`config.mk`:
```
export PLATFORM = ihp-sg13g2
export DESIGN_NAME = calc_op_sequencer_flat
export DESIGN_NICKNAME = d
export VERILOG_FILES = /design/src/rtl/calc_pkg.sv /design/src/rtl/calc_op_sequencer_if.sv /design/src/rtl/calc_mul_shift.sv /design/src/rtl/calc_op_sequencer.sv /design/src/flat_wrapper.sv
export SDC_FILE = /design/constraint.sdc
export NUM_CORES = 1
export LEC_CHECK = 0
export ABC_AREA = 1
export BUFFER_PORTS_ARGS = -buffer_cell sg13g2_buf_2
export CAP_MARGIN = 20
export CORE_UTILIZATION = 50
export DETAILED_ROUTE_END_ITERATION = 6
export PLACE_DENSITY_LB_ADDON = 0.2
export SLEW_MARGIN = 5
export SYNTH_ARGS = -nofsm -noshare
export SYNTH_HDL_FRONTEND = slang
export SYNTH_SLANG_ARGS = --single-unit
```
`constraint.sdc`:
```
create_clock -name clk -period 1.7 [get_ports clk]
set_input_delay 0.085 -clock clk [delete_from_list [all_inputs] [get_ports clk]]
set_output_delay 0.085 -clock clk [all_outputs]
set_load 0.02 [all_outputs]
```
`src/rtl/calc_pkg.sv`:
```
// Shared types and constants for the 8-bit calculator sequencer.
package calc_pkg;

   localparam int CALC_W = 8;

   typedef enum logic [2:0] {
      OP_ADD = 3'd0,
      OP_SUB = 3'd1,
      OP_MUL = 3'd2,
      OP_AND = 3'd3,
      OP_OR  = 3'd4,
      OP_NOT = 3'd5,
      OP_XOR = 3'd6,
      OP_CLR = 3'd7
   } calc_op_e;

   typedef enum logic [1:0] {
      ST_IDLE = 2'd0,
      ST_EXEC = 2'd1,
      ST_MUL  = 2'd2
   } calc_state_e;

   // Command as captured at acceptance; later input changes cannot reach it.
   typedef struct packed {
      calc_op_e          op;
      logic [CALC_W-1:0] a;
      logic [CALC_W-1:0] b;
   } calc_cmd_t;

endpackage

```
`src/rtl/calc_op_sequencer_if.sv`:
```
// Command/result bus between a requester (master) and the sequencer (slave).
interface calc_op_sequencer_if;
   import calc_pkg::*;

   logic              cmd_valid;
   logic              cmd_ready;
   logic [2:0]        cmd_op;
   logic              cmd_uas;
   logic [CALC_W-1:0] in1;
   logic [CALC_W-1:0] in2;
   logic [CALC_W-1:0] out;
   logic              res_valid;
   logic              carry;
   logic              ovf;
   logic              zero;
   logic              err;

   modport master (
      output cmd_valid, cmd_op, cmd_uas, in1, in2,
      input  cmd_ready, out, res_valid, carry, ovf, zero, err
   );

   modport slave (
      input  cmd_valid, cmd_op, cmd_uas, in1, in2,
      output cmd_ready, out, res_valid, carry, ovf, zero, err
   );

endinterface

```
`src/rtl/calc_mul_shift.sv`:
```
// Iterative shift-add multiplier: one partial-product step per cycle after start.
module calc_mul_shift
   import calc_pkg::*;
#(
   parameter int W     = CALC_W,
   parameter int STEPS = CALC_W
) (
   input  logic           clk,
   input  logic           rst,
   input  logic           start,
   input  logic [W-1:0]   a,
   input  logic [W-1:0]   b,
   output logic           busy,
   output logic           done,
   output logic [2*W-1:0] product
);

   localparam int CW = $clog2(STEPS);

   logic [2*W-1:0] mcand;
   logic [2*W-1:0] acc;
   logic [2*W-1:0] addend;
   logic [W-1:0]   mplier;
   logic [CW-1:0]  step;

   // product is the accumulator after the current step, so the final value
   // is available in the same cycle that done is high.
   assign addend  = mplier[0] ? mcand : '0;
   assign product = acc + addend;
   assign done    = busy && (step == CW'(STEPS - 1));

   always_ff @(posedge clk or negedge rst) begin
      if (!rst) begin
         mcand  <= '0;
         acc    <= '0;
         mplier <= '0;
         step   <= '0;
         busy   <= 1'b0;
      end else if (busy) begin
         acc    <= product;
         mcand  <= mcand << 1;
         mplier <= mplier >> 1;
         step   <= done ? '0 : step + 1'b1;
         if (done) busy <= 1'b0;
      end else if (start) begin
         mcand  <= {{W{1'b0}}, a};
         acc    <= '0;
         mplier <= b;
         step   <= '0;
         busy   <= 1'b1;
      end
   end

endmodule

```
`src/rtl/calc_op_sequencer.sv`:
```
// Calculator command sequencer: operand select, single-cycle ALU, saved result and flags.
// Define CALC_MUL_EN to build the iterative MUL path; otherwise opcode 2 is illegal.
module calc_op_sequencer
   import calc_pkg::*;
#(
   parameter int WIDTH     = CALC_W,
   parameter int MUL_STEPS = CALC_W
) (
   input logic                clk,
   input logic                rst,
   calc_op_sequencer_if.slave bus
);

   if (WIDTH != CALC_W || MUL_STEPS != WIDTH) begin : g_bad_cfg
      $error("calc_op_sequencer supports only WIDTH = MUL_STEPS = 8");
   end

   calc_state_e      state;
   calc_cmd_t        cmd_q;
   logic [WIDTH-1:0] out_q;
   logic             ready_q, res_valid_q, carry_q, zero_q, err_q;

   logic             accept;
   calc_op_e         op_in;
   logic [WIDTH-1:0] a_sel, b_sel;
   logic [WIDTH:0]   sum, diff;
   logic [WIDTH-1:0] exec_res;
   logic             exec_carry, exec_zero, exec_err;

   assign accept = bus.cmd_valid && ready_q;
   assign op_in  = calc_op_e'(bus.cmd_op);
   assign a_sel  = bus.cmd_uas ? out_q   : bus.in1;
   assign b_sel  = bus.cmd_uas ? bus.in1 : bus.in2;

   // NOTE: every always_comb output gets a default first so no path leaves it
   // unassigned, which would otherwise infer a latch.
   always_comb begin
      sum        = {1'b0, cmd_q.a} + {1'b0, cmd_q.b};
      diff       = {1'b0, cmd_q.a} - {1'b0, cmd_q.b};
      exec_res   = out_q;
      exec_carry = 1'b0;
      exec_err   = 1'b0;
      case (cmd_q.op)
         OP_ADD: {exec_carry, exec_res} = sum;
         OP_SUB: {exec_carry, exec_res} = diff;
         OP_AND: exec_res = cmd_q.a & cmd_q.b;
         OP_OR:  exec_res = cmd_q.a | cmd_q.b;
         OP_NOT: exec_res = ~cmd_q.a;
         OP_XOR: exec_res = cmd_q.a ^ cmd_q.b;
         OP_CLR: exec_res = '0;
         default: exec_err = 1'b1;
      endcase
      // CLR forces zero low; an illegal op leaves out, and so zero, untouched.
      exec_zero = (exec_res == '0);
      if (cmd_q.op == OP_CLR) exec_zero = 1'b0;
      else if (exec_err)      exec_zero = zero_q;
   end

`ifdef CALC_MUL_EN
   logic               ovf_q;
   logic               mul_start, mul_busy, mul_done;
   logic [2*WIDTH-1:0] mul_product;

   assign mul_start = accept && (op_in == OP_MUL) && !mul_busy;

   calc_mul_shift #(.W(WIDTH), .STEPS(MUL_STEPS)) u_mul (
      .clk     (clk),
      .rst     (rst),
      .start   (mul_start),
      .a       (a_sel),
      .b       (b_sel),
      .busy    (mul_busy),
      .done    (mul_done),
      .product (mul_product)
   );

   assign bus.ovf = ovf_q;
`else
   assign bus.ovf = 1'b0;
`endif

   // NOTE: sequential state uses non-blocking assignments so every register
   // samples pre-edge values regardless of statement order.
   always_ff @(posedge clk or negedge rst) begin
      if (!rst) begin
         state       <= ST_IDLE;
         cmd_q       <= '0;
         out_q       <= '0;
         ready_q     <= 1'b1;
         res_valid_q <= 1'b0;
         carry_q     <= 1'b0;
         zero_q      <= 1'b0;
         err_q       <= 1'b0;
`ifdef CALC_MUL_EN
         ovf_q       <= 1'b0;
`endif
      end else begin
         res_valid_q <= 1'b0;
         unique case (state)
            ST_IDLE: if (accept) begin
               cmd_q   <= '{op: op_in, a: a_sel, b: b_sel};
               ready_q <= 1'b0;
`ifdef CALC_MUL_EN
               state   <= (op_in == OP_MUL) ? ST_MUL : ST_EXEC;
`else
               state   <= ST_EXEC;
`endif
            end
            ST_EXEC: begin
               out_q       <= exec_res;
               carry_q     <= exec_carry;
               zero_q      <= exec_zero;
               err_q       <= exec_err;
`ifdef CALC_MUL_EN
               ovf_q       <= 1'b0;
`endif
               res_valid_q <= 1'b1;
               ready_q     <= 1'b1;
               state       <= ST_IDLE;
            end
`ifdef CALC_MUL_EN
            ST_MUL: if (mul_done) begin
               out_q       <= mul_product[WIDTH-1:0];
               ovf_q       <= |mul_product[2*WIDTH-1:WIDTH];
               zero_q      <= (mul_product[WIDTH-1:0] == '0);
               carry_q     <= 1'b0;
               err_q       <= 1'b0;
               res_valid_q <= 1'b1;
               ready_q     <= 1'b1;
               state       <= ST_IDLE;
            end
`endif
            default: state <= ST_IDLE;
         endcase
      end
   end

   assign bus.cmd_ready = ready_q;
   assign bus.out       = out_q;
   assign bus.res_valid = res_valid_q;
   assign bus.carry     = carry_q;
   assign bus.zero      = zero_q;
   assign bus.err       = err_q;

endmodule

```
`src/flat_wrapper.sv`:
```
// flat-port wrapper written by rule: the top's interface ports become plain ports
module calc_op_sequencer_flat import calc_pkg::*;
#(
   parameter int WIDTH     = CALC_W,
   parameter int MUL_STEPS = CALC_W
)
  (clk, rst, bus_cmd_valid, bus_cmd_op, bus_cmd_uas, bus_in1, bus_in2, bus_cmd_ready, bus_out, bus_res_valid, bus_carry, bus_ovf, bus_zero, bus_err);
  calc_op_sequencer_if bus_i ();
  input logic clk;
  input logic rst;
  input wire logic [$bits(bus_i.cmd_valid)-1:0] bus_cmd_valid;
  input wire logic [$bits(bus_i.cmd_op)-1:0] bus_cmd_op;
  input wire logic [$bits(bus_i.cmd_uas)-1:0] bus_cmd_uas;
  input wire logic [$bits(bus_i.in1)-1:0] bus_in1;
  input wire logic [$bits(bus_i.in2)-1:0] bus_in2;
  output wire logic [$bits(bus_i.cmd_ready)-1:0] bus_cmd_ready;
  output wire logic [$bits(bus_i.out)-1:0] bus_out;
  output wire logic [$bits(bus_i.res_valid)-1:0] bus_res_valid;
  output wire logic [$bits(bus_i.carry)-1:0] bus_carry;
  output wire logic [$bits(bus_i.ovf)-1:0] bus_ovf;
  output wire logic [$bits(bus_i.zero)-1:0] bus_zero;
  output wire logic [$bits(bus_i.err)-1:0] bus_err;
  assign bus_i.cmd_valid = bus_cmd_valid;
  assign bus_i.cmd_op = bus_cmd_op;
  assign bus_i.cmd_uas = bus_cmd_uas;
  assign bus_i.in1 = bus_in1;
  assign bus_i.in2 = bus_in2;
  assign bus_cmd_ready = bus_i.cmd_ready;
  assign bus_out = bus_i.out;
  assign bus_res_valid = bus_i.res_valid;
  assign bus_carry = bus_i.carry;
  assign bus_ovf = bus_i.ovf;
  assign bus_zero = bus_i.zero;
  assign bus_err = bus_i.err;
  calc_op_sequencer #(.WIDTH(WIDTH), .MUL_STEPS(MUL_STEPS)) u_core (.clk(clk), .rst(rst), .bus(bus_i));
endmodule
```
**After elaboration in Yosys (flattened, before gate mapping)**

Cells that the tools add are included.

- Output and inout bits: 14
- Register bits after elaboration: 34

- Mux-type cells: 12
- Reductions and logical operators: 10
- Bitwise operators: 4
- Add/sub/neg operators: 2
- Equality and inequality tests: 8

Operators with widths:

| kind | count |
|---|---|
| $pmux W8 S7 | 1 |
| $mux W8 | 2 |
| $eq A3 B3 Y1 const B | 4 |
| $add A8 B8 Y9 | 1 |
| $sub A8 B8 Y9 | 1 |
| $and A8 B8 Y8 | 1 |
| $logic_not A8 Y1 | 1 |
| $not A8 Y8 | 1 |
| $or A8 B8 Y8 | 1 |
| $xor A8 B8 Y8 | 1 |
| $reduce_or A7 Y1 | 1 |
| $reduce_and A2 Y1 | 3 |
| $mux W1 | 5 |
| $mux W2 | 2 |
| $pmux W1 S2 | 2 |
| $reduce_bool A2 Y1 | 2 |
| $eq A3 B1 Y1 const B | 1 |
| $eq A3 B2 Y1 const B | 1 |
| $logic_not A3 Y1 | 1 |
| $eq A2 B1 Y1 const B | 1 |
| $logic_not A2 Y1 | 1 |
| $ne A2 B1 Y1 const B | 1 |
| $logic_and A1 B1 Y1 | 1 |

**Logic depth before layout (Yosys ltp)**

Gate-level depths: netlist (run 1).

- Depth after elaboration: 5
- Depth in mapped cells: 20
- Mapped depth without buffers: 20

**Worst setup path before layout (run 1)**

OpenSTA, ideal clock, no wires.

- Path type: register -> register
- From: reg u_core.cmd_q[1] (netlist bit)
- To: reg u_core.zero_q (netlist: u_core.bus.zero)
- Arrival: 1.189 ns
- Library setup time: 0.117 ns
- Setup slack: 0.394 ns
- Stages on the path, launching flop included: 18
- Data required time: 1.583 ns
- Cell sequence: dfrbpq_1 > xor2_1 > nand2_2 > nand2_2 > nand2_2 > nand2_2 > nand2_2 > nand2_2 > nand2_2 > nand2_2 > nand2_2 > nand2_2 > nand2_2 > nand3_1 > nand3_1 > nor2_1 > nand2_1 > nand2_1

- Longest elaborated chain between the ends: 5

RTL lines:

| element | line | text |
|---|---|---|
| start, declared | calc_op_sequencer.sv:19 | `calc_cmd_t cmd_q;` |
| start signal, assigned | calc_op_sequencer.sv:101 | `cmd_q <= '{op: op_in, a: a_sel, b: b_sel};` |
| $sub A8 B8 Y9, or another cell as far along | calc_op_sequencer.sv:39 | `diff = {1'b0, cmd_q.a} - {1'b0, cmd_q.b};` |
| $pmux W8 S7 * | calc_op_sequencer.sv:43 | `case (cmd_q.op)` |
| $logic_not A8 Y1 * | calc_op_sequencer.sv:54 | `exec_zero = (exec_res == '0);` |
| $mux W1 * | calc_op_sequencer.sv:56 | `else if (exec_err) exec_zero = zero_q;` |
| $mux W1 * | calc_op_sequencer.sv:55 | `if (cmd_q.op == OP_CLR) exec_zero = 1'b0;` |
| end signal, assigned | calc_op_sequencer.sv:112 | `zero_q <= exec_zero;` |
| end, declared | calc_op_sequencer.sv:21 | `logic ready_q, res_valid_q, carry_q, zero_q, err_q;` |

Mark *: on every way between the ends. The rest lies on a longest branch, timed or not. The select of a mux whose other input is x is not followed.
A chain may end at the register's enable or synchronous reset.

**Final worst setup path (run 1)**

Ends and elaborated chain as after synthesis.

==> impl_metrics.json, run 1 <==
{
  "ir_drop_uv": 11600,
  "grt_pass1_vias": 2298,
  "ys_ff_latch": 33,
  "worstPathMaxFanout": 4,
  "drive_gt1_frac": 0.221,
  "die_area_mm2": 0.0160,
  "clk_pin_slew_ns": 0.05,
  "num_tap_cells": 0,
  "core_area_mm2": 0.00789,
  "worstSetupPathType": "reg -> reg",
  "maxSlewViolCount": 0,
  "via_per_inst": 5.85,
  "seq_area_frac_synth": 0.388,
  "clock_latency_ns": 0.23,
  "final_core_util": 0.601,
  "cp_slowest_cell": "dfrbpq_1",
  "htreeDepth": 3,
  "cp.required_ns": 1.81,
  "grt_max_degree": 9,
  "max_cap_violations": 0,
  "drv_fanout": 0,
  "initial_utilization": 0.529,
  "fin_crit_ns": 1.54,
  "synth_area_mm2": 0.00417,
  "yosys.area.top_type": "dfrbpq_1",
  "cellLeakagePower_uw": 0.214,
  "worst_pin_slew_ns": 0.268,
  "dp_hpwl_um": 6710,
  "hp-class": "in -> reg",
  "clock_sinks": 33,
  "pre_cts_ws_ns": 0.118,
  "grt_overflow": 0,
  "clockBufferDepth": 2,
  "cts_tree": "built",
  "status": "finished clean",
  "route.detailed.drc": 0,
  "n_fill_cell": 464,
  "syn_inst": 329,
  "setup.worst_path.end_class": "flop",
  "design_area_mm2": 0.00474,
  "fmax_ghz": 0.650,
  "core.rowCount": 23,
  "grt_first_pass_wirelength_um": 13300,
  "syn_avg_cell_area_um2": 12.7,
  "drt_iter0_drc": 115,
  "track_usage": 0.0750,
  "synth_flop_cell": "dfrbpq_1",
  "first_pass_iters": 4,
  "finalSetupViolCount": 0,
  "cts-root-buf": "buf_4",
  "synth_common_cells": "42 x nor2_1, 40 x nand2_1, 39 x inv_1",
  "crit_top_cell": "nand2_2",
  "drt-total-wl_um": 8300,
  "syn-num-nets": 352,
  "vias": 2282,
  "synth_warnings": 1,
  "antenna_found_initial": 0,
  "nNetsFinal": 408,
  "p_per_area_mw_per_mm2": 857,
  "synth.most_common_cell": "nor2_1",
  "n_antenna_cell": 0,
  "cp_cell_sequence": "xor2_1 -> nand2_2 -> nand2_2 -> nand2_2 -> nand2_2 -> nand2_2 -> nand2_2 -> nand2_2 -> nand2_2 -> nand2_2 -> nand2_2 -> nand2_2 -> nand3_1 -> nand3_1 -> nor2_1 -> nand2_1 -> nand2_1",
  "cts_setup_buffers": 0,
  "ant_nets": 0,
  "place_area_mm2": 0.00456,
  "slowest_delay_ns": 0.23,
  "hold_violations": 0,
  "cts-hold-fix-buffers": 0,
  "tns_ns": 0,
  "area_delta_synth_final_pct": 13.7,
  "port_buffers": 35,
  "critPathLaunchType": "flop",
  "post-route-period-util": 0.905,
  "r2r_cells": 17,
  "ios": 37,
  "setup_slack_ns": 0.162,
  "relSlewSlack": 0.893,
  "chipWidth_um": 126,
  "synth_top_area_share": 0.388,
  "worstPathArrival_ns": 1.64,
  "cts_buffers": 9,
  "yosys-top-cells-area": "dfrbpq_1 39%, o21ai_1 7.8%, nor2_1 7.3%, nand2_1 7.0%, nand2_2 6.0%",
  "final.setup_skew_ns": 0.00962,
  "min_delay_path_depth": 3,
  "die_y_um": 126,
  "synth.distinct_cells": 27,
  "wl_per_cell_um": 21.3,
  "place.gp.congestion": 0.473
}
-- timing repair --
| item | CTS | global route |
|---|---|---|
| endpoints found under the hold margin | 0 | 0 |
| endpoints found under the setup margin | 0 | 1 |
| gates resized for setup | 0 | 3 |
-- cell usage in the layout, fill, tap and decap left out --
master,synthesis,final
or4_1,1,1
o21ai_1,36,36
nor2b_2,1,1
buf_2,0,35
nand2_2,23,23
nor3_1,4,4
a21oi_1,26,26
nand4_1,1,1
and3_1,1,1
tielo,1,1
nor2_2,5,6
nor2_1,42,41
a21oi_2,1,1
inv_2,6,4
inv_1,39,46
mux2_1,2,2
buf_1,10,20
a22oi_1,11,11
dfrbpq_1,33,33
a221oi_1,3,3
nor3_2,5,5
xnor2_1,4,4
xor2_1,1,1
nand2b_1,15,15
nor2b_1,4,4
nand2_1,40,40
nor4_1,1,1
nand3_1,13,13
inv_4,0,2
buf_4,0,9
-- final cells by class --
cell class,count,area [µm²],area share
clock inverters,7,38.1,0.00804
tie cells,1,7.26,0.00153
inverters,45,263,0.0555
repair buffers,55,463,0.0976
multi-input cells,240,2220,0.469
clock buffers,9,131,0.0276
flip-flops and latches,33,1620,0.341
-- critical path, delay by kind of cell (launching register included) --
| kind | cells | cell delay (ns) |
|---|---|---|
| and+or+nand+nor | 16 | 0.98 |
| DFF | 1 | 0.23 |
| xor gates and xnor gates | 1 | 0.21 |
-- registers in the layout (all words and copies together), names as in the netlist --
signal                cells
u_core.bus.res_valid      1
u_core.bus.carry          1
u_core.bus.out            8
u_core.bus.zero           1
u_core.cmd_q             19
u_core.bus.err            1
u_core.bus.cmd_ready      1
u_core.state              1
-- per-stage QoR --
stage / total power (µW) / hold slack (ns) / std cells
final: 4060 / 0.0384 / 390
after global routing: 4380 / 0.0218 / 390
after CTS: 4050 / 0.0268 / 390
after detailed placement: 3630 / 0.260 / 374
after global placement: 3600 / 0.278 / 374
after floorplan: 3140 / 0.182 / 329
-- logic make-up (layout without fill, tap and decap cells) --
family                 after synthesis  in the layout  synth area share
other                                1              1           0.00174
buffers and inverters               55            116            0.0787
AO/OA/AOI/OAI                       77             77             0.177
AND/OR/NAND/NOR                    156            156             0.328
multiplexers                         2              2           0.00870
flip-flops                          33             33             0.388
XOR/XNOR                             5              5            0.0174
-- routing by layer --
layer   up-vias  GRT usage  wire [µm]
Metal2     1017      0.181       4230
Metal5        -          0          0
Metal3       51      0.124       3830
Metal4        0    0.00210        247
Metal1     1214          -          -
-- where the power goes --
| group | switching, µW | internal [µW] |
|---|---|---|
| Combinational | 1180 | 730 |
| Clock | 208 | 206 |
| Sequential | 234 | 1500 |
| Total | 1620 | 2440 |
-- path summary, 6_finish.rpt --
path | from | to | slack, ns
min in group asynchronous | rst | u_core.bus.carry$_DFFE_PN0P_ | 0.11
worst min register to register | u_core.bus.err$_DFFE_PN0P_ | u_core.bus.err$_DFFE_PN0P_ | 0.30
max in group asynchronous | rst | u_core.bus.zero$_DFFE_PN0P_ | 1.28
worst max register to register | u_core.cmd_q[1]$_DFFE_PN0P_ | u_core.bus.zero$_DFFE_PN0P_ | 0.16
worst max-delay path | u_core.cmd_q[1]$_DFFE_PN0P_ | u_core.bus.zero$_DFFE_PN0P_ | 0.16
worst min-delay path | bus_cmd_op[2] | u_core.cmd_q[18]$_DFFE_PN0P_ | 0.04
No activity file was read; power rests on OpenSTA's default activity.
==> run 2, diff against run 1 <==
--- a/config.mk
+++ b/config.mk
@@ -8,6 +8,7 @@
 export ABC_AREA = 1
 export BUFFER_PORTS_ARGS = -buffer_cell sg13g2_buf_2
 export CAP_MARGIN = 20
+export CORE_ASPECT_RATIO = 0.6
 export CORE_UTILIZATION = 50
 export DETAILED_ROUTE_END_ITERATION = 6
 export PLACE_DENSITY_LB_ADDON = 0.2
==> run 2 against run 1 <==
  * Sequential share of layout area about the same
  * Critical endpoint unchanged
  * Largest cell class unchanged
  * First-iteration DRC count increased by 73%
  * Design area is 0.23% higher
  * Highest routed layer is now Metal5
  * Combinational power hardly changed
  * Worst setup slack improved by 0.0077 ns
  * Largest power group unchanged
  * Clock power decreased by 1%
==> impl_metrics.json, run 2 (synthesis gave the netlist of run 1 again) <==
{
  "die_area_mm2": 0.0162,
  "nNetsFinal": 409,
  "regMostFlops": "u_core.cmd_q",
  "metal2_usage": 0.182,
  "pre_cts_ws_ns": 0.150,
  "num_tap_cells": 0,
  "route.detailed.drc": 0,
  "clk_pin_slew_ns": 0.04,
  "hold_violations": 0,
  "vias": 2286,
  "cellLeakagePower_uw": 0.221,
  "wl_metal3_um": 4230,
  "grt-busiest-layer": "Metal2",
  "cts_setup_buffers": 0,
  "clockBufferDepth": 2,
  "post-route-period-util": 0.900,
  "hp-class": "in -> reg",
  "worstPathArrival_ns": 1.65,
  "cts_buffers": 9,
  "n_fill_cell": 472,
  "worst_pin_slew_ns": 0.360,
  "fmax_ghz": 0.653,
  "critPathLaunchType": "flop",
  "final.setup_skew_ns": 0.00599,
  "use_metal4": 0.00149,
  "p_seq_frac": 0.428,
  "first_pass_iters": 4,
  "antenna_found_initial": 0,
  "ir_drop_uv": 9570,
  "finalPower_uw": 4100,
  "grt_pass1_vias": 2397,
  "p_comb_frac": 0.472,
  "area_delta_synth_final_pct": 13.9,
  "grt_overflow": 0,
  "ios": 37,
  "wl_per_cell_um": 21.9,
  "grt_max_degree": 9,
  "tns_ns": 0,
  "cts_tree": "built",
  "rr_startpoint": "u_core.cmd_q[9]$_DFFE_PN0P_",
  "via_per_inst": 5.85,
  "cp.required_ns": 1.82,
  "worstHoldStart": "bus_cmd_op[2]",
  "worstSetupPathType": "reg -> reg",
  "track_usage": 0.0780,
  "cts-root-buf": "buf_4",
  "largest_reg_flops": 19,
  "die_y_um": 106,
  "htreeDepth": 3,
  "final_cell_mix": "46 x inv_1, 41 x nor2_1, 40 x nand2_1",
  "p_per_area_mw_per_mm2": 862,
  "finalSetupViolCount": 0,
  "n_antenna_cell": 0,
  "switchingPower_uw": 1650,
  "core_area_mm2": 0.00800,
  "initial_utilization": 0.521,
  "multi_input_area_mm2": 0.00222,
  "metal4RoutedLength_um": 330,
  "drive_gt1_frac": 0.235,
  "p_int_uw": 2440,
  "drv_fanout": 0,
  "final_common_cell": "inv_1",
  "drt-total-wl_um": 8550,
  "rsz0062_at_grt": "no",
  "setup.worst_path.end_class": "flop",
  "fin_crit_ns": 1.53,
  "drt_iter0_drc": 199,
  "core.rowCount": 18,
  "startpoint": "u_core.cmd_q[9]$_DFFE_PN0P_",
  "maxSlewViolCount": 0,
  "max_cap_violations": 0,
  "setup_slack_ns": 0.169,
  "seq_area_mm2": 0.00162,
  "worstPathMaxFanout": 5,
  "cts-hold-fix-buffers": 0,
  "metal3_usage": 0.135,
  "swShare": 0.404,
  "clock_sinks": 33,
  "place.gp.congestion": 0.493,
  "r2r_setup_slack_ns": 0.17,
  "status": "finished clean",
  "relSlewSlack": 0.856,
  "grt_first_pass_wirelength_um": 14100,
  "ant_nets": 0,
  "chipWidth_um": 153,
  "dp_hpwl_um": 6830,
  "clock_latency_ns": 0.24,
  "clkPwrFrac": 0.100,
  "wl_metal2_um": 3970,
  "port_buffers": 35,
  "cts.repair.resized": 0
}
==> run 2: cell count changes in the layout (fill, tap and decap cells not counted), sizes merged <==
cell and change:
buf +1
==> run 2: metrics by stage <==
| stage | instances | utilization | instance area (µm²) | hold WS (ns) |
|---|---|---|---|---|
| after CTS | 391 | 0.593 | 4740 | 0.0162 |
| after global placement | 375 | 0.572 | 4570 | 0.275 |
| after global routing | 391 | 0.594 | 4750 | 0.0182 |
| final | 391 | 0.594 | 4750 | 0.0306 |
| after detailed placement | 375 | 0.572 | 4570 | 0.267 |
| after floorplan | 329 | - | 4170 | 0.182 |
==> run 2: power groups by stage <==
stage	Clock (µW)	Sequential [µW]	Combinational, µW
4_1_cts	420	1750	1910
2_1_floorplan	0	1760	1380
5_1_grt	455	1790	2160
3_3_place_gp	0	1750	1870
3_5_place_dp	0	1760	1900
6_report	410	1750	1930
==> run 2: per-layer routing <==
layer	up-vias	share of wire
Metal3	60	0.49
Metal2	1010	0.46
Metal5	-	0.0020
Metal4	2	0.039
Metal1	1214	-
==> run 2: final timing paths <==
| path | to | cells after the start |
|---|---|---|
| min reg2reg | u_core.bus.err$_DFFE_PN0P_ | 2 |
| max reg2reg | u_core.bus.zero$_DFFE_PN0P_ | 17 |
| max in group asynchronous | u_core.cmd_q[14]$_DFFE_PN0P_ | 3 |
| max | u_core.bus.zero$_DFFE_PN0P_ | 17 |
| min | u_core.cmd_q[18]$_DFFE_PN0P_ | 3 |
| min in group asynchronous | u_core.cmd_q[11]$_DFFE_PN0P_ | 1 |
==> run 2: final cells by class <==
cell class	instances	share of cell area
flip-flops and latches	33	0.341
inverters	45	0.0538
clock inverters	7	0.00802
clock buffers	9	0.0275
tie cells	1	0.00153
repair buffers	56	0.100
multi-input cells	240	0.468
==> run 2: critical path: stages (launching register included) <==
cell and delay [ns]:
dfrbpq_2 0.21, xor2_1 0.20, nand2_2 0.08, nand2_2 0.05, nand2_2 0.06, nand2_2 0.04
nand2_2 0.06, nand2_2 0.06, nand2_2 0.06, nand2_2 0.05, nand2_2 0.06, nand2_2 0.04
nand2_2 0.06, nand3_1 0.06, nand3_1 0.15, nor2_1 0.09, nand2_1 0.06, nand2_1 0.04
==> run 3, diff against run 2 <==
--- a/config.mk
+++ b/config.mk
@@ -15,4 +15,5 @@
 export SLEW_MARGIN = 5
 export SYNTH_ARGS = -nofsm -noshare
 export SYNTH_HDL_FRONTEND = slang
+export SYNTH_HIERARCHICAL = 1
 export SYNTH_SLANG_ARGS = --single-unit
==> run 3 against run 2 <==
  * Critical path depth is 4 lower
  * Clock skew down 0.0014 ns
  * Non-clock buffer count increased by 4
  * Critical path type unchanged
  * Register-to-register slack about the same
  * Largest cell class unchanged
  * Worst setup slack worse by 0.0013 ns
  * Highest routed layer is now Metal4
  * Global-route usage is essentially flat
==> impl_metrics.json, run 3 <==
{
  "clock_sinks": 33,
  "hold_violations": 0,
  "ir_drop_uv": 26200,
  "synth_common_cells": "53 x nand2_1, 45 x inv_1, 41 x nor2_1",
  "clock_latency_ns": 0.23,
  "hp-class": "in -> reg",
  "yosys-top-cells-area": "dfrbpq_1 38%, nand2_1 9.1%, o21ai_1 7.1%, nor2_1 7.0%, inv_1 5.8%",
  "drt_iter0_drc": 150,
  "worstSetupPathType": "reg -> reg",
  "min_delay_path_depth": 3,
  "num_tap_cells": 0,
  "cp_cell_sequence": "inv_1 -> nor3_2 -> buf_1 -> a22oi_1 -> o21ai_1 -> a221oi_1 -> o21ai_1 -> nand2b_1 -> nor2_1 -> nand2_1 -> nor2_1 -> nand3_1 -> nand2_1",
  "finalSetupViolCount": 0,
  "syn-num-nets": 360,
  "syn_avg_cell_area_um2": 12.6,
  "critPathBufInv": 2,
  "drt-total-wl_um": 8740,
  "critical_path_depth": 13,
  "final.setup_skew_ns": 0.00464,
  "route.detailed.drc": 0,
  "synth_top_area_share": 0.382,
  "worst_pin_slew_ns": 0.445,
  "final_common_cell": "nand2_1",
  "core.rowCount": 18,
  "cts-root-buf": "buf_4",
  "p_per_area_mw_per_mm2": 864,
  "worstPathArrival_ns": 1.65,
  "port_buffers": 35,
  "cp.required_ns": 1.82,
  "drv_fanout": 0,
  "chipWidth_um": 154,
  "htreeDepth": 3,
  "antenna_found_initial": 0,
  "ant_nets": 0,
  "regMostFlops": "u_core/cmd_q",
  "fin_crit_ns": 1.53,
  "place_area_mm2": 0.00456,
  "status": "finished clean",
  "core_area_mm2": 0.00803,
  "fmax_ghz": 0.653,
  "slowest_delay_ns": 0.26,
  "die_y_um": 106,
  "nNetsFinal": 418,
  "cts_buffers": 9,
  "max_cap_violations": 0,
  "cp_slowest_cell": "dfrbpq_1",
  "ios": 37,
  "n_antenna_cell": 0,
  "cellLeakagePower_uw": 0.224,
  "yosys.area.top_type": "dfrbpq_1",
  "dp_hpwl_um": 6800,
  "vias": 2327,
  "critPathLaunchType": "flop",
  "place.gp.congestion": 0.472,
  "design_area_mm2": 0.00478,
  "ys_ff_latch": 33,
  "relSlewSlack": 0.823,
  "initial_utilization": 0.527,
  "track_usage": 0.0780,
  "crit_family": "simple AND/OR/NAND/NOR gates",
  "seq_area_frac_synth": 0.382,
  "grt_pass1_vias": 2403,
  "synth.distinct_cells": 28,
  "syn_inst": 337,
  "wl_per_cell_um": 21.9,
  "tns_ns": 0,
  "worstPathMaxFanout": 8,
  "synth.most_common_cell": "nand2_1",
  "cts_tree": "built",
  "grt_first_pass_wirelength_um": 14100,
  "synth_area_mm2": 0.00423,
  "drive_gt1_frac": 0.190,
  "r2r_cells": 13,
  "grt_overflow": 0,
  "die_area_mm2": 0.0163,
  "n_fill_cell": 463,
  "seq_area_mm2": 0.00162,
  "first_pass_iters": 4,
  "multi_input_area_mm2": 0.00223,
  "area_delta_synth_final_pct": 13.0,
  "final_cell_mix": "53 x nand2_1, 50 x inv_1, 41 x nor2_1",
  "synth_flop_cell": "dfrbpq_1",
  "clk_pin_slew_ns": 0.04,
  "grt_max_degree": 9,
  "synth_warnings": 4,
  "largest_reg_flops": 19,
  "post-route-period-util": 0.901,
  "via_per_inst": 5.82,
  "clockBufferDepth": 2,
  "maxSlewViolCount": 0,
  "setup.worst_path.end_class": "flop"
}
run 3: cell count changes after synthesis, moves of 3 or more:
| cell | before | now |
|---|---|---|
| nor2_2 | 5 | 2 |
| nor3_1 | 4 | 7 |
| nor3_2 | 5 | 2 |
| o21ai_1 | 36 | 33 |
| a22oi_1 | 11 | 7 |
| nand3_1 | 13 | 20 |
| nand2_1 | 40 | 53 |
| inv_2 | 6 | 1 |
| nand2_2 | 23 | 18 |
| inv_1 | 39 | 45 |
| buf_8 | 0 | 3 |
run 3: repair_timing:
| action | in CTS | in global routing |
|---|---|---|
| hold buffers | 0 | 0 |
| setup endpoints to repair | 0 | 2 |
| gates resized for setup | 0 | 7 |
| endpoints found under the hold margin | 0 | 0 |
| setup buffers | 0 | 3 |
run 3: worst reg2reg max path: stages (launching register included):
cell and delay (ns):
dfrbpq_1 0.26, inv_1 0.11, nor3_2 0.08, buf_1 0.16, a22oi_1 0.11, o21ai_1 0.07
a221oi_1 0.11, o21ai_1 0.07, nand2b_1 0.13, nor2_1 0.08, nand2_1 0.08, nor2_1 0.07
nand3_1 0.07, nand2_1 0.04
run 3: worst paths after layout:
kind,from,endpoint,slack [ns]
max,u_core/cmd_q[17]$_DFFE_PN0P_,u_core/bus.zero$_DFFE_PN0P_,0.17
min,bus_cmd_op[0],u_core/cmd_q[16]$_DFFE_PN0P_,0.02
max reg2reg,u_core/cmd_q[17]$_DFFE_PN0P_,u_core/bus.zero$_DFFE_PN0P_,0.17
min reg2reg,u_core/bus.carry$_DFFE_PN0P_,u_core/bus.carry$_DFFE_PN0P_,0.29
max in group asynchronous,rst,u_core/cmd_q[17]$_DFFE_PN0P_,1.12
min in group asynchronous,rst,u_core/cmd_q[11]$_DFFE_PN0P_,0.07
run 3: stage by stage:
stage	hold WS (ns)	cells	total power, µW	worst slack (ns)	utilization
global placement	0.259	381	3600	0.143	0.568
global route	0.00145	400	4470	-0.0122	0.595
detailed placement	0.256	381	3640	0.137	0.568
finish	0.0181	400	4130	0.168	0.595
floorplan	0.182	337	3170	0.398	-
CTS	0.00475	397	4050	0.113	0.589
run 3: logic make-up after synthesis:
family / after synthesis / synth area share
buf+inv: 59 / 0.0952
other cells: 1 / 0.00171
simple gates: 165 / 0.327
xor+xnor: 5 / 0.0171
compound gates: 70 / 0.159
flops: 33 / 0.382
mux: 4 / 0.0176
run 3: report_power, final:
part	switching (µW)	internal, µW
Combinational	1210	757
Clock	199	206
Sequential	257	1510
Total	1670	2470
run 3: final cells by class:
class                           count  area share
Multi-Input combinational cell    244       0.467
Inverter                           46      0.0535
Sequential cell                    33       0.339
Clock buffer                        9      0.0273
Timing Repair Buffer               60       0.104
Clock inverter                      7     0.00797
Tie cell                            1     0.00152
run 3: per-layer routing:
layer / GRT usage / up-vias / wire length (µm)
Metal5: 0 / - / 0
Metal2: 0.174 / 1018 / 3990
Metal4: 0.000883 / 0 / 317
Metal1: - / 1244 / -
Metal3: 0.141 / 65 / 4430
